<file path="src/rtl/ppu_vram_arbiter.sv">
// Shares the PPU VRAM port between the PPUDATA CPU path and render fetches.
// Render has priority; a one-deep CPU pending slot is forced through after STARVE_LIMIT lost slots.
module ppu_vram_arbiter #(
    parameter int STARVE_LIMIT = 8,
    parameter int CNT_W        = 4
) (
    input  logic        clk,
    input  logic        reset,
    input  logic        ce,
    input  logic        cpu_req,
    input  logic        cpu_we,
    input  logic [13:0] cpu_addr,
    input  logic [7:0]  cpu_wdata,
    output logic        cpu_busy,
    output logic [7:0]  cpu_rdata,
    output logic        cpu_overrun,
    input  logic        cpu_overrun_clr,
    input  logic        rnd_req,
    input  logic [13:0] rnd_addr,
    output logic        rnd_grant,
    output logic        rnd_valid,
    output logic [7:0]  rnd_rdata,
    output logic [13:0] vram_a,
    output logic        vram_r,
    output logic        vram_w,
    output logic [7:0]  vram_dout,
    input  logic [7:0]  vram_din
);

    localparam logic [1:0] CPU_IDLE   = 2'd0;
    localparam logic [1:0] CPU_PEND   = 2'd1;
    localparam logic [1:0] CPU_RDWAIT = 2'd2;

    localparam logic [CNT_W-1:0] LIMIT_C = CNT_W'(STARVE_LIMIT);
    localparam logic [CNT_W-1:0] ONE_C   = CNT_W'(1);

    logic [1:0]       state_r;
    logic             pend_we_r;
    logic [13:0]      pend_addr_r;
    logic [7:0]       pend_wdata_r;
    logic [CNT_W-1:0] starve_cnt_r;

    logic slot_s;
    logic pend_s;
    logic cpu_win_s;
    logic rnd_win_s;

    // Reset also gates the slot so no strobe escapes while reset is held.
    assign slot_s   = ce & ~reset;
    assign pend_s   = (state_r == CPU_PEND);
    assign cpu_busy = (state_r != CPU_IDLE);

    // Slot winner: starved CPU first, then render, then any pending CPU access.
    always_comb begin
        cpu_win_s = 1'b0;
        rnd_win_s = 1'b0;
        if (!slot_s) begin
            cpu_win_s = 1'b0;
            rnd_win_s = 1'b0;
        end else if (pend_s && (starve_cnt_r >= LIMIT_C)) begin
            cpu_win_s = 1'b1;
        end else if (rnd_req) begin
            rnd_win_s = 1'b1;
        end else if (pend_s) begin
            cpu_win_s = 1'b1;
        end else begin
            cpu_win_s = 1'b0;
        end
    end

    // VRAM port drive for the current slot owner.
    always_comb begin
        rnd_grant = rnd_win_s;
        vram_r    = rnd_win_s | (cpu_win_s & ~pend_we_r);
        vram_w    = cpu_win_s & pend_we_r;
        vram_a    = 14'd0;
        vram_dout = 8'd0;
        if (rnd_win_s) begin
            vram_a = rnd_addr;
        end else if (cpu_win_s) begin
            vram_a = pend_addr_r;
            if (pend_we_r) begin
                vram_dout = pend_wdata_r;
            end else begin
                vram_dout = 8'd0;
            end
        end else begin
            vram_a = 14'd0;
        end
    end

    // CPU pending slot, read-buffer capture and starvation tracking.
    always_ff @(posedge clk or posedge reset) begin
        if (reset) begin
            state_r      <= CPU_IDLE;
            pend_we_r    <= 1'b0;
            pend_addr_r  <= 14'd0;
            pend_wdata_r <= 8'd0;
            starve_cnt_r <= '0;
            cpu_rdata    <= 8'd0;
            cpu_overrun  <= 1'b0;
        end else if (ce) begin
            case (state_r)
                CPU_IDLE: begin
                    if (cpu_req) begin
                        pend_we_r    <= cpu_we;
                        pend_addr_r  <= cpu_addr;
                        pend_wdata_r <= cpu_wdata;
                        state_r      <= CPU_PEND;
                    end
                end
                CPU_PEND: begin
                    if (cpu_win_s) begin
                        state_r <= pend_we_r ? CPU_IDLE : CPU_RDWAIT;
                    end
                end
                CPU_RDWAIT: begin
                    cpu_rdata <= vram_din;
                    state_r   <= CPU_IDLE;
                end
                default: begin
                    state_r <= CPU_IDLE;
                end
            endcase

            if (cpu_win_s) begin
                starve_cnt_r <= '0;
            end else if (rnd_win_s && pend_s && (starve_cnt_r < LIMIT_C)) begin
                starve_cnt_r <= starve_cnt_r + ONE_C;
            end

            // A set event outranks a simultaneous clear.
            if (cpu_req && (state_r != CPU_IDLE)) begin
                cpu_overrun <= 1'b1;
            end else if (cpu_overrun_clr) begin
                cpu_overrun <= 1'b0;
            end
        end
    end

    // Render return path: data arrives the ce slot after the grant.
    always_ff @(posedge clk or posedge reset) begin
        if (reset) begin
            rnd_valid <= 1'b0;
            rnd_rdata <= 8'd0;
        end else if (ce) begin
            rnd_valid <= rnd_win_s;
            if (rnd_valid) begin
                rnd_rdata <= vram_din;
            end
        end
    end

endmodule

</file>
<file path="config.mk">
export PLATFORM = ihp-sg13g2
export DESIGN_NAME = ppu_vram_arbiter
export DESIGN_NICKNAME = d
export VERILOG_FILES = /design/src/rtl/ppu_vram_arbiter.sv
export SDC_FILE = /design/constraint.sdc
export NUM_CORES = 1
export LEC_CHECK = 0
export BUFFER_PORTS_ARGS = -buffer_cell sg13g2_buf_2
export CAP_MARGIN = 20
export CORE_MARGIN = 22
export CORE_UTILIZATION = 44
export CTS_CLUSTER_SIZE = 6
export DETAILED_ROUTE_END_ITERATION = 12
export PLACE_DENSITY_LB_ADDON = 0.1
export SYNTH_ARGS = -nofsm -noshare
export SYNTH_HDL_FRONTEND = slang
export SYNTH_SLANG_ARGS = --single-unit
</file>
<file path="constraint.sdc">
create_clock -name clk -period 1.26 [get_ports clk]
set_input_delay 0.189 -clock clk [delete_from_list [all_inputs] [get_ports clk]]
set_output_delay 0.189 -clock clk [all_outputs]
set_load 0.03 [all_outputs]
</file>
# --- Yosys cells after proc, flatten, opt, wreduce, memory -nomap -nowiden ---
# Cells that the tools add are included.
word_totals:
  register_bits: 47
  in_bits: 51
  output_inout_bits: 44
  wordCells: 56
op_classes:
  addsub: 1
  n_lt_le_gt_ge: 2
  n_eq_ne: 4
  muxes: 20
  bitwise: 6
  reduce_logical: 14
op_table:
  columns: ["operator", "n"]
  rows:
  - ["$mux W14", 2]
  - ["$mux W8", 3]
  - ["$mux W1", 9]
  - ["$mux W4", 2]
  - ["$reduce_and A2 Y1", 4]
  - ["$mux W2", 3]
  - ["$reduce_and A3 Y1", 2]
  - ["$reduce_bool A2 Y1", 3]
  - ["$add A4 B1 Y4 const B", 1]
  - ["$ge A4 B4 Y1 const B", 1]
  - ["$logic_and A1 B1 Y1", 4]
  - ["$lt A4 B4 Y1 const B", 1]
  - ["$pmux W2 S2", 1]
  - ["$and A1 B1 Y1", 3]
  - ["$eq A2 B1 Y1 const B", 1]
  - ["$eq A2 B2 Y1 const B", 1]
  - ["$logic_not A2 Y1", 1]
  - ["$ne A2 B1 Y1 const B", 1]
  - ["$ne A2 B2 Y1 const B", 1]
  - ["$not A1 Y1", 2]
  - ["$or A1 B1 Y1", 1]

# --- Logic depth before layout (Yosys ltp) ---
# Gate-level depths: netlist of run 1.
logic_depth:
  word_depth: 8
  ltp_mapped: 6
  mapped_depth_nobuf: 4

# --- Least setup slack after synthesis of run 1 ---
# Ideal clock, no wire load.
synth_path:
  path_type: "register to output"
  from: "register state_r[0]"
  to: "output port vram_dout[0]"
  t_arrival_ns: 0.908
  required_time_ns: 1.071
  path_slack_ns: 0.163
  stages_incl_launch_ff: 7
  n_path_buf: 2
  path_cell_list: "dfrbpq_1 -> nor2b_2 -> and3_1 -> buf_8 -> and2_2 -> buf_8 -> and2_1"
synth_between:
  elab_chain_len: 7
  word_cells_on_any_way: 10
  cone_classes: "eq/ne (1); mux (8); reduce/logical (1)"
synth_rtl:
  columns: ["element", "line", "source"]
  rows:
  - ["start: declaration", "37", "logic [1:0] state_r;"]
  - ["start signal: assignment", "114", "state_r <= pend_we_r ? CPU_IDLE : CPU_RDWAIT;"]
  - ["$eq A2 B1 Y1 (*)", "50", "assign pend_s = (state_r == CPU_PEND);"]
  - ["$mux W1", "64", "end else if (pend_s) begin"]
  - ["$mux W1", "62", "end else if (rnd_req) begin"]
  - ["$mux W1", "60", "end else if (pend_s && (starve_cnt_r >= LIMIT_C)) begin"]
  - ["$mux W1", "57", "if (!slot_s) begin"]
  - ["$mux W8", "80", "end else if (cpu_win_s) begin"]
  - ["$mux W8 (*)", "78", "if (rnd_win_s) begin"]
  - ["end: declaration", "26", "output logic [7:0] vram_dout,"]
# Every way passes the cells marked *; elsewhere a longest branch is shown, timed or not.

# --- Worst setup path after layout of run 1 ---
layout_path:
  from: "register state_r[0]"
  to: "output port vram_r"
layout_between:
  elab_chain_len: 7
  word_cells_on_any_way: 10
  cone_classes: "eq/ne (1); mux (6); bitwise (2); reduce/logical (1)"
layout_rtl:
  columns: ["element", "line", "source"]
  rows:
  - ["$eq A2 B1 Y1 (*)", "50", null]
  - ["$mux W1", "64", null]
  - ["$mux W1", "62", null]
  - ["$mux W1", "60", null]
  - ["$mux W1", "57", null]
  - ["$and A1 B1 Y1", "74", "vram_r = rnd_win_s | (cpu_win_s & ~pend_we_r);"]
  - ["$or A1 B1 Y1 (*)", "74", null]
  - ["end: declaration", "24", "output logic vram_r,"]
# Marked as above.

==> summary by stage, run 1 <==
Outcome
The run finished, with violations left. The checks that failed: negative setup slack.

Floorplan
The die span in x is 138 um. The core area is 8490 sq um. Tap insertion was completed with 0 tapcells. The vertical extent of the die is 138 um. For this configuration, the core starts out at a cell density of 0.459.

The number of core rows is 24. The number of top-level pins is 95. The total die area is 19100 sq um.

Global routing
In the global route stage, overall resource usage came out at 0.0589. The number of global-route vias before repair is 1824. The total global routing overflow is 0. Entering global routing, the biggest net connects 9 pins. The initial antenna violation count came to 0. The first global-routing pass estimated 12300 um of wire.

Power
The sequential share of power is 0.636. The worst ir drop on vdd is 7.46 mV. The cell area power density is 906 nW/um^2. Of the total power, the share spent switching nets is 0.225. Power comes to 4800 uW.

For this design the static power due to leakage is 0.238 uW. In this run the power spent charging and discharging nets is 1080 uW. The share of total power dissipated in the clock network is 0.118. The share of total power dissipated in combinational logic is 0.246.

The internal portion of total power is 3720 uW.

CTS
The CTS root buffer is buf_4. The clock passes through at most 2 buffers. The clock transition at the register clock pins on the worst setup and hold paths after CTS is 0.05 ns. In this run, CTS created clock tree buffers numbering 9.

The number of sinks on the clock net is 47. The H-tree was split into 3 levels. The clock latency at the later pin of the worst-skew pair is 0.22 ns. TritonCTS built the clock tree.

Route
The via count of the routed design is 1635. The final layout contains routed wiring with a total length of 8230 um. The first-iteration detailed-routing DRC count is 54. The first-pass detailed-route iteration total is 4.

Using the TritonRoute via totals, the vias-per-cell ratio works out to 5.05. The remaining design rule violation count is 0. After detailed routing, the average wire length per cell comes to 25.4 um. The number of nets still failing antenna checks after routing is 0.

Worst hold path
The class of the worst hold path is in2reg.

Final layout
The final-layout fill cell count is 444. The share of post-route cells with drive strength above 1 is 0.414. The layout overhead on the synthesized area is 36.0%. The area of combinational cells with multiple inputs is 1390 sq um.

The sequential cells in the finished layout cover a total of 2310 sq um. For this run, the post-layout net count is 376. The number of antenna diodes is 0.

Timing
The count of final hold-check violations is 0. The smallest clock period supported by the final layout is computed as 1.32 ns. The summed negative setup slack over all endpoints is -0.744 ns.

The max-fanout violation count is 0. The worst-case headroom to the max-slew limit is 0.813. The final number of max-transition violations came to 0. The setup skew after layout is 0.00426 ns. Setup slack on the critical path of the routed design comes to -0.0590 ns.

The count of final setup violators is 21. The maximum clock frequency is 758 MHz. At the pin with the least slew margin, the transition time is 0.468 ns.

Of the available clock period, the critical path in the final layout requires 1.05. Setup repair after global routing could not meet its margin everywhere.

Worst setup path
For the worst setup path, the data required time is 1.07 ns. The buffers plus inverters on the worst setup path is 3. The cell type with the highest occurrence count on the critical path is buf_2.

STA classifies the critical path startpoint as a flip-flop. The family of cells with the greatest summed delay on the critical path is buffers and inverters. Walking the worst path, the cells encountered are nor2b_2 > buf_1 > buf_2 > nand3_1 > o21ai_1 > buf_2.

The type of the worst setup path is reg2out. The critical path endpoint category is an output pin. The data arrival time at the worst-slack endpoint is 1.13 ns. In this design, the stage delay of the slowest critical-path cell is 0.20 ns. For this design, the slowest cell found on the critical path is dfrbpq_2. The largest fanout on the critical path is 4.

Logic synthesis
The Yosys warning count is 1. After synthesis, the netlist uses 22 different library cells. The synthesized instance count is 187. The mean instance size in the synthesized netlist is 20.8 sq um.

The number of nets in the synthesized netlist is 238. The share of the Yosys chip area taken by registers is 0.591. The post-synthesis instance area is 3900 sq um. Counting flops and latches in the post-synthesis netlist gives 47.

Placement
The placer's final routability congestion estimate is 0.572. The detailed-placement wirelength estimate is 6650 um. The port buffer count is 94.

Run
The tool flagged a number of max-cap violations equal to 0.
-- cell usage in the layout, fill, tap and decap left out, drive strengths merged --
cell and count:
a21oi 1, nor2b 3, or2 1, buf 144, nand2 22, inv 21
nand3 3, mux2 39, and3 1, nand3b 2, o21ai 24, and2 9
a221oi 1, nor2 2, dfrbpq 47, nand4 1, nand2b 3
-- worst paths after layout --
path	from	end	slack (ns)	cells after the start
max	state_r[0]	vram_r	-0.06	6
min	cpu_wdata[3]	pend_wdata_r[3]	0.15	2
max reg2reg	state_r[0]	starve_cnt_r[0]	0.13	9
min reg2reg	starve_cnt_r[2]	starve_cnt_r[2]	0.31	2
max in group asynchronous	reset	pend_addr_r[4]	0.59	4
min in group asynchronous	reset	starve_cnt_r[3]	0.30	2
-- cells by family after synthesis --
| group | count (synthesis) | synth area share |
|---|---|---|
| flops | 47 | 0.591 |
| mux | 39 | 0.182 |
| simple gates | 47 | 0.105 |
| buf+inv | 28 | 0.0610 |
| compound gates | 26 | 0.0619 |
-- stage by stage --
stage,setup slack (ns),hold WS (ns),area [sq um],utilization,cells
after floorplan,0.0420,0.263,3900,-,187
after global placement,0.0817,0.286,4820,0.567,298
after detailed placement,0.0390,0.305,4820,0.567,298
after CTS,-0.0507,0.144,5210,0.613,322
after global routing,-0.134,0.133,5300,0.624,324
final,-0.0590,0.152,5300,0.624,324
-- routing by layer --
metal,vias to the layer above,global-route usage,wire (um)
Metal1,935,-,-
Metal2,700,0.148,4710
Metal3,0,0.0943,3520
Metal4,0,0,0
Metal5,-,0,0
-- area by class of cell --
cell class	instances	share of cell area
Multi-Input combinational cell	112	0.261
Clock inverter	1	0.00103
Sequential cell	47	0.435
Inverter	20	0.0205
Timing Repair Buffer	135	0.257
Clock buffer	9	0.0246
-- flip-flops by register name (all words and copies together) (netlist names), 2 cells and up --
name          flops
cpu_rdata         8
rnd_rdata         8
pend_addr_r      14
starve_cnt_r      4
state_r           2
pend_wdata_r      8
-- power by group through the flow --
| stage | combinational [uW] | sequential [uW] | clock, uW |
|---|---|---|---|
| floorplan | 564 | 3190 | 0 |
| global placement | 1060 | 3080 | 0 |
| detailed placement | 1070 | 3080 | 0 |
| CTS | 1170 | 3060 | 580 |
| global route | 1270 | 3110 | 628 |
| finish | 1180 | 3050 | 566 |
-- cells in the mapped netlist --
library cell / count / share of area
nand3_1: 3 / 0.0070
buf_2: 3 / 0.0070
nand4_1: 1 / 0.0028
or2_1: 1 / 0.0023
buf_8: 4 / 0.024
nand3b_1: 2 / 0.0065
and2_1: 8 / 0.019
and3_1: 1 / 0.0033
mux2_1: 39 / 0.18
nor2_1: 1 / 0.0019
inv_1: 20 / 0.028
nand2b_1: 3 / 0.0070
nor2b_2: 2 / 0.0065
and2_2: 1 / 0.0028
buf_1: 1 / 0.0019
nor2_2: 1 / 0.0028
a21oi_1: 1 / 0.0023
o21ai_1: 24 / 0.056
dfrbpq_1: 47 / 0.59
nor2b_1: 1 / 0.0023
nand2_1: 22 / 0.041
a221oi_1: 1 / 0.0037
-- what timing repair did --
action / 4_1_cts / 5_1_grt
setup buffers: 14 / 5
resized for setup: 24 / 17
hold buffers: 0 / 0
setup endpoints to repair: 25 / 29
pin swaps: 2 / 6
No activity file was read; power rests on OpenSTA's default activity.
==> inputs of run 2 (changes only) <==
==> constraint.sdc (replaced) <==
create_clock -name clk -period 1.26 [get_ports clk]
set_input_delay 0.126 -clock clk [delete_from_list [all_inputs] [get_ports clk]]
set_output_delay 0.126 -clock clk [all_outputs]
set_load 0.03 [all_outputs]
==> summary by stage, run 2 (synthesis gave the netlist of run 1 again) <==
Worst setup path
The standard cell with the maximum stage delay on the critical path is dfrbpq_2. The largest fanout on the critical path is 5. The launching element type of the critical path is a flip-flop. The largest single stage delay on the critical path is 0.19 ns.

The register-to-register setup slack is 0.18 ns. The critical path endpoint category is an output pin. Counting cells, the worst reg-to-reg path comes to 3. The critical path launch point is state_r[0]. The type of the worst setup path is reg2out.

The cell type with the highest occurrence count on the critical path is buf_2. The data arrival time at the worst-slack endpoint is 1.12 ns. The endpoint of the most critical setup path is vram_a[1]. The beginning of the worst register-to-register path is state_r[1]. The capture instance of the worst register-to-register path is cpu_rdata[3].

The required time of the worst setup path is 1.13 ns. Traced cell by cell, the critical path runs through nor2b_2 > buf_1 > nand2_1 > nand3_1 > buf_2 > o21ai_1 > buf_2.

Global routing
The number of global-route vias before repair is 1721. The initial antenna violation count is 0. Entering global routing, the biggest net connects 9 pins. The first-pass GRT wire length is 12300 um.

For this run the aggregate overflow at the end of global routing stands at 0. Across every metal layer, demand over resource in global routing totals 0.0606.

Final layout
The number of antenna diodes in the final layout is 0. Fill cells in the final layout number 456. The final layout net count is 365.

The leading cell type in the layout, fill and taps excluded is buf_2. The area of combinational cells with multiple inputs is 1360 sq um. The layout overhead on the synthesized area is 32.2%. In the final layout, the share of cells above drive strength 1 is 0.393. Leaving out fill and tap cells, the most frequent cells in the layout are 95 x buf_2, 44 x dfrbpq_1, 39 x mux2_1, 24 x o21ai_1, 22 x nand2_1. In the final layout, flip-flops and latches occupy 2310 sq um.

The most flop-heavy register is pend_addr_r. After routing the design area is 5150 sq um. Measured on the finished design, the core utilization comes to 0.607. The number of flip-flops in the largest register is 14.

Floorplan
The die covers 19100 sq um. The starting density of the core is 0.459. From left edge to right edge, the die measures 138 um.

Row generation in the floorplan step produced 24 rows. 95 I/O pins were placed. The region available for standard cell placement spans 8490 sq um. The tap cell count is 0.

In this run the vertical extent of the chip is 138 um.

Route
The first-iteration detailed-routing DRC count is 68. The routed design has 8540 um of wire. The remaining design rule violation count is 0.

Dividing the detail-routed wire length by the instance count gives 27.3 um. In this run the remaining antenna-violating nets after routing total 0. The final route contains 1666 vias.

The via density per instance is 5.32. The first-pass detailed-route iteration total is 4.

CTS
The number of hold buffers added after CTS was 0. For the worst-skew pair, the clock arrives at the later sink with an insertion delay of 0.23 ns. The number of H-tree levels is 3.

The maximum clock path buffer count is 2. The CTS root buffer is buf_4. The clock transition at the register clock pins on the worst setup and hold paths after CTS is 0.05 ns. The number of clock buffers added by TritonCTS is 9.

TritonCTS built the clock tree. The number of sinks on the clock net is 47.

Placement
Port buffering added 94 buffers. The placer's final routability congestion estimate is 0.565. The setup slack after placement is 0.129 ns. Detailed placement ended at an HPWL of 6900 um. In this run the cell area measured after placement is 4800 sq um.

Timing
Setup repair after global routing could not meet its margin everywhere. The final number of max-transition violations was 0. The post-route fraction of the period consumed by the critical path is 0.985. The maximum clock frequency is 805 MHz. The count of final hold-check violations was 0. The max-fanout violation count is 0. For the pin with the worst max-slew slack, the measured transition is 0.532 ns. The final period demand of the worst path is 1.24 ns.

Measured against its own limit, the worst slew margin works out to 0.788. Across the routed clock network, the largest skew measured is 0.00940 ns. The final worst setup slack is 0.0183 ns. Setup violations remaining at the end of the flow were counted as 0. On the final layout, the worst hold slack is 0.0795 ns.

Power
The internal portion of total power is 3680 uW. The leakage power of the design is 0.242 uW. VDD sags by at most 12.4 mV.

The combinational power share is 0.238. The power spent charging and discharging nets is 1090 uW. The sequential share of power is 0.639. The completed layout was analyzed and its total power is 4770 uW. The part of the power in the clock network is 0.123. For this design the ratio of total power to cell area is 926 nW/um^2.

The switching share of total power is 0.228.

Run
The number of max-capacitance violations reported is 0.

Worst hold path
The path class of the tightest hold or removal check is in2reg.

Outcome
The flow ran to the end, and the final reports show no timing, DRC or antenna violations.
[run 2: cell count changes in the layout (fill, tap and decap cells not counted), sizes merged]
cell	before	now
buf	144	133
[run 2: layout make-up]
cell class / count / share of cell area
clock buffer: 9 / 0.0254
sequential: 47 / 0.448
inverter: 20 / 0.0211
multi-input combinational: 112 / 0.263
clock inverter: 1 / 0.00106
timing repair buffer: 124 / 0.241
[run 2: critical path, delay by kind of cell (launching register included)]
family                 cells  cell delay [ns]
AND/OR/NAND/NOR            3             0.25
buffers and inverters      3             0.36
AO/OA/AOI/OAI              1             0.10
flip-flops                 1             0.19
[run 2: worst min-delay path by stage]
stage,depth (start not counted),end,from
after detailed placement,2,cpu_overrun,cpu_overrun
final,2,pend_addr_r[8],cpu_addr[8]
after CTS,2,pend_addr_r[8],cpu_addr[8]
after floorplan,1,rnd_valid,ce
after global placement,2,cpu_overrun,cpu_overrun
after global routing,2,pend_addr_r[8],cpu_addr[8]
[run 2: metrics by stage]
stage	instances	setup TNS [ns]
floorplan	187	0
global placement	294	0
detailed placement	294	0
CTS	310	0
global route	313	-0.706
finish	313	0
[run 2: what timing repair did]
action,CTS,global route
endpoints found under the setup margin,23,23
gates resized for setup,12,16
pin swaps,3,4
setup buffers,6,3
[run 2: layer usage]
metal / GRT usage / wire length [um] / vias to the layer above
Metal2: 0.157 / 4800 / 737
Metal3: 0.0935 / 3680 / 14
Metal5: 0 / 0 / -
Metal4: 0 / 50 / 0
Metal1: - / - / 915
[run 2: power groups by stage]
stage	sequential [uW]	clock, uW	combinational, uW
3_5_place_dp	3080	0	1080
4_1_cts	3060	613	1120
3_3_place_gp	3080	0	1060
2_1_floorplan	3190	0	564
5_1_grt	3100	666	1220
6_report	3050	586	1140
==> inputs of run 3 (changes only) <==
- REMOVE_ABC_BUFFERS: unset -> 1
==> summary by stage, run 3 (synthesis gave the netlist of run 1 again) <==
Outcome
The run finished with clean final reports.

Floorplan
The core region is 8490 sq um. The vertical extent of the die is 138 um. The die span in x is 138 um. The total die area is 19100 sq um. The starting density of the core is 0.459.

95 I/O pins were placed. The tap cell count is 0. The initialized floorplan defines 24 standard-cell rows.

Worst setup path
The type of the worst setup path is reg2out. Data on the critical path is required at its endpoint by 1.13 ns. At the worst endpoint, the arrival time is 1.11 ns. The launching element type of the critical path is a flip-flop. The critical path endpoint category is an output pin. Along the worst path, the maximum fanout reaches 8.

Final layout
Fill cells in the final layout number 440. Ranked by flip-flop count, first place goes to pend_addr_r. The leading cell type in the layout, fill and taps excluded is buf_2. The top cell types in the final layout, fill and taps aside, are 93 x buf_2, 44 x dfrbpq_1, 39 x mux2_1, 24 x o21ai_1, 22 x nand2_1. The net count of the finished layout is 356. The number of flip-flops in the largest register is 14. Registers take 2310 sq um. The area of combinational cells with multiple inputs is 1360 sq um.

The number of antenna diodes is 0. From synthesis to final layout, the design area changed by 30.0%. The share of post-route cells with drive strength above 1 is 0.398.

The finished layout cell area is 5070 sq um.

Power
For this design the ratio of total power to cell area is 931 nW/um^2. The worst ir drop on vdd is 6.61 mV. Total power for the finished layout comes to 4720 uW.

The leakage power of the design is 0.251 uW.

Route
The final layout contains routed wiring with a total length of 8090 um. The via count of the routed design is 1584. The detailed router finished its first iteration with 73 violations. Dividing the detail-routed wire length by the instance count gives 26.6 um.

The first-pass detailed-route iteration total is 4. The number of nets still failing antenna checks after routing is 0. In the routed layout, each cell is associated on average with a via count of 5.21.

For this run, design rule violations remaining after detail routing come to 0.

CTS
The number of H-tree levels is 3. Clock latency on the worst-skew pair, taken at its later pin, is 0.23 ns. The CTS root buffer is buf_4. The clock transition at the register clock pins on the worst setup and hold paths after CTS is 0.04 ns. Counting the buffers created by CTS gives 9. The number of sinks on the clock net is 47. No sink is reached through more buffers than the 2 on the longest clock path. The clock tree from TritonCTS is built.

Timing
The actual transition at the worst max-transition pin is 0.502 ns. The setup skew after layout is 0.00429 ns. The post-route fraction of the period consumed by the critical path is 0.984.

The worst-case headroom to the max-slew limit is 0.800. The summed negative setup slack over all endpoints is 0 ns. The final worst setup slack is 0.0202 ns. For this run, the top clock speed supported by timing is 807 MHz.

Setup repair after global routing could not meet its margin everywhere. The worst slack on hold paths is 0.0737 ns. The count of final hold-check violations is 0. The final number of max-transition violations came to 0. Subtracting the final worst setup slack from the clock period gives 1.24 ns. The max-fanout violation count is 0. Setup violations remaining at the end of the flow were counted as 0.

Global routing
The total routing usage reported by global routing is 0.0590. The number of global-route vias before repair came to 1714. The first global-routing pass estimated 12000 um of wire. The total overflow left after global routing is 0. The pin count of the biggest net entering global routing is 9. The initial antenna violation count is 0.

Placement
The placer's final routability congestion estimate is 0.581. The detailed-placement wirelength estimate is 6600 um. Summing all placed instances gives a cell area of 4750 sq um. At the placement stage, the worst setup path has a slack of 0.149 ns. Buffers placed on the I/O ports in this run total 94.

Run
The number of max-capacitance violations reported is 0.

Worst hold path
The worst hold path belongs to the class in2reg.
==> run 3: layout make-up <==
cell class / count / share of cell area
Timing Repair Buffer: 115 / 0.228
Clock inverter: 1 / 0.00107
Clock buffer: 9 / 0.0258
Inverter: 20 / 0.0215
Sequential cell: 47 / 0.456
Multi-Input combinational cell: 112 / 0.268
==> run 3: worst max-delay path, cell delays in order (launching register included) <==
cell and delay [ns]:
dfrbpq_2 0.19, nor2b_2 0.13, and3_2 0.17, and2_2 0.13
buf_8 0.08, and2_1 0.10, buf_8 0.08
==> run 3: metrics by stage <==
| stage | cells | util |
|---|---|---|
| 2_1_floorplan | 179 | - |
| 3_3_place_gp | 289 | 0.559 |
| 3_5_place_dp | 289 | 0.559 |
| 4_1_cts | 302 | 0.585 |
| 5_1_grt | 304 | 0.597 |
| 6_report | 304 | 0.597 |
==> run 3: final timing paths <==
kind | from | endpoint | slack, ns | cells after the start
setup / recovery | state_r[0] | vram_dout[5] | 0.02 | 6
max in group asynchronous | reset | cpu_rdata[0] | 0.64 | 4
hold reg to reg | cpu_overrun | cpu_overrun | 0.31 | 2
setup reg to reg | state_r[0] | pend_addr_r[7] | 0.18 | 5
hold / removal | ce | rnd_valid | 0.07 | 2
min in group asynchronous | reset | state_r[0] | 0.23 | 2
==> run 3: repair_timing <==
| action | 4_1_cts | 5_1_grt |
|---|---|---|
| setup buffers | 3 | 2 |
| hold buffers | 0 | 0 |
| resized for setup | 11 | 15 |
| pin swaps | 1 | 3 |
| endpoints found under the setup margin | 23 | 23 |
==> run 3: metal layers <==
| metal | up-vias | wire length, um | global-route usage |
|---|---|---|---|
| Metal2 | 676 | 4440 | 0.150 |
| Metal1 | 894 | - | - |
| Metal4 | 0 | 137 | 0.00268 |
| Metal5 | - | 0 | 0 |
| Metal3 | 14 | 3510 | 0.0912 |
==> run 3: report_power, final <==
| part | internal, uW | total [uW] | switching (uW) |
|---|---|---|---|
| registers | 2840 | 3040 | 208 |
| logic | 560 | 1090 | 535 |
| clock network | 265 | 579 | 314 |
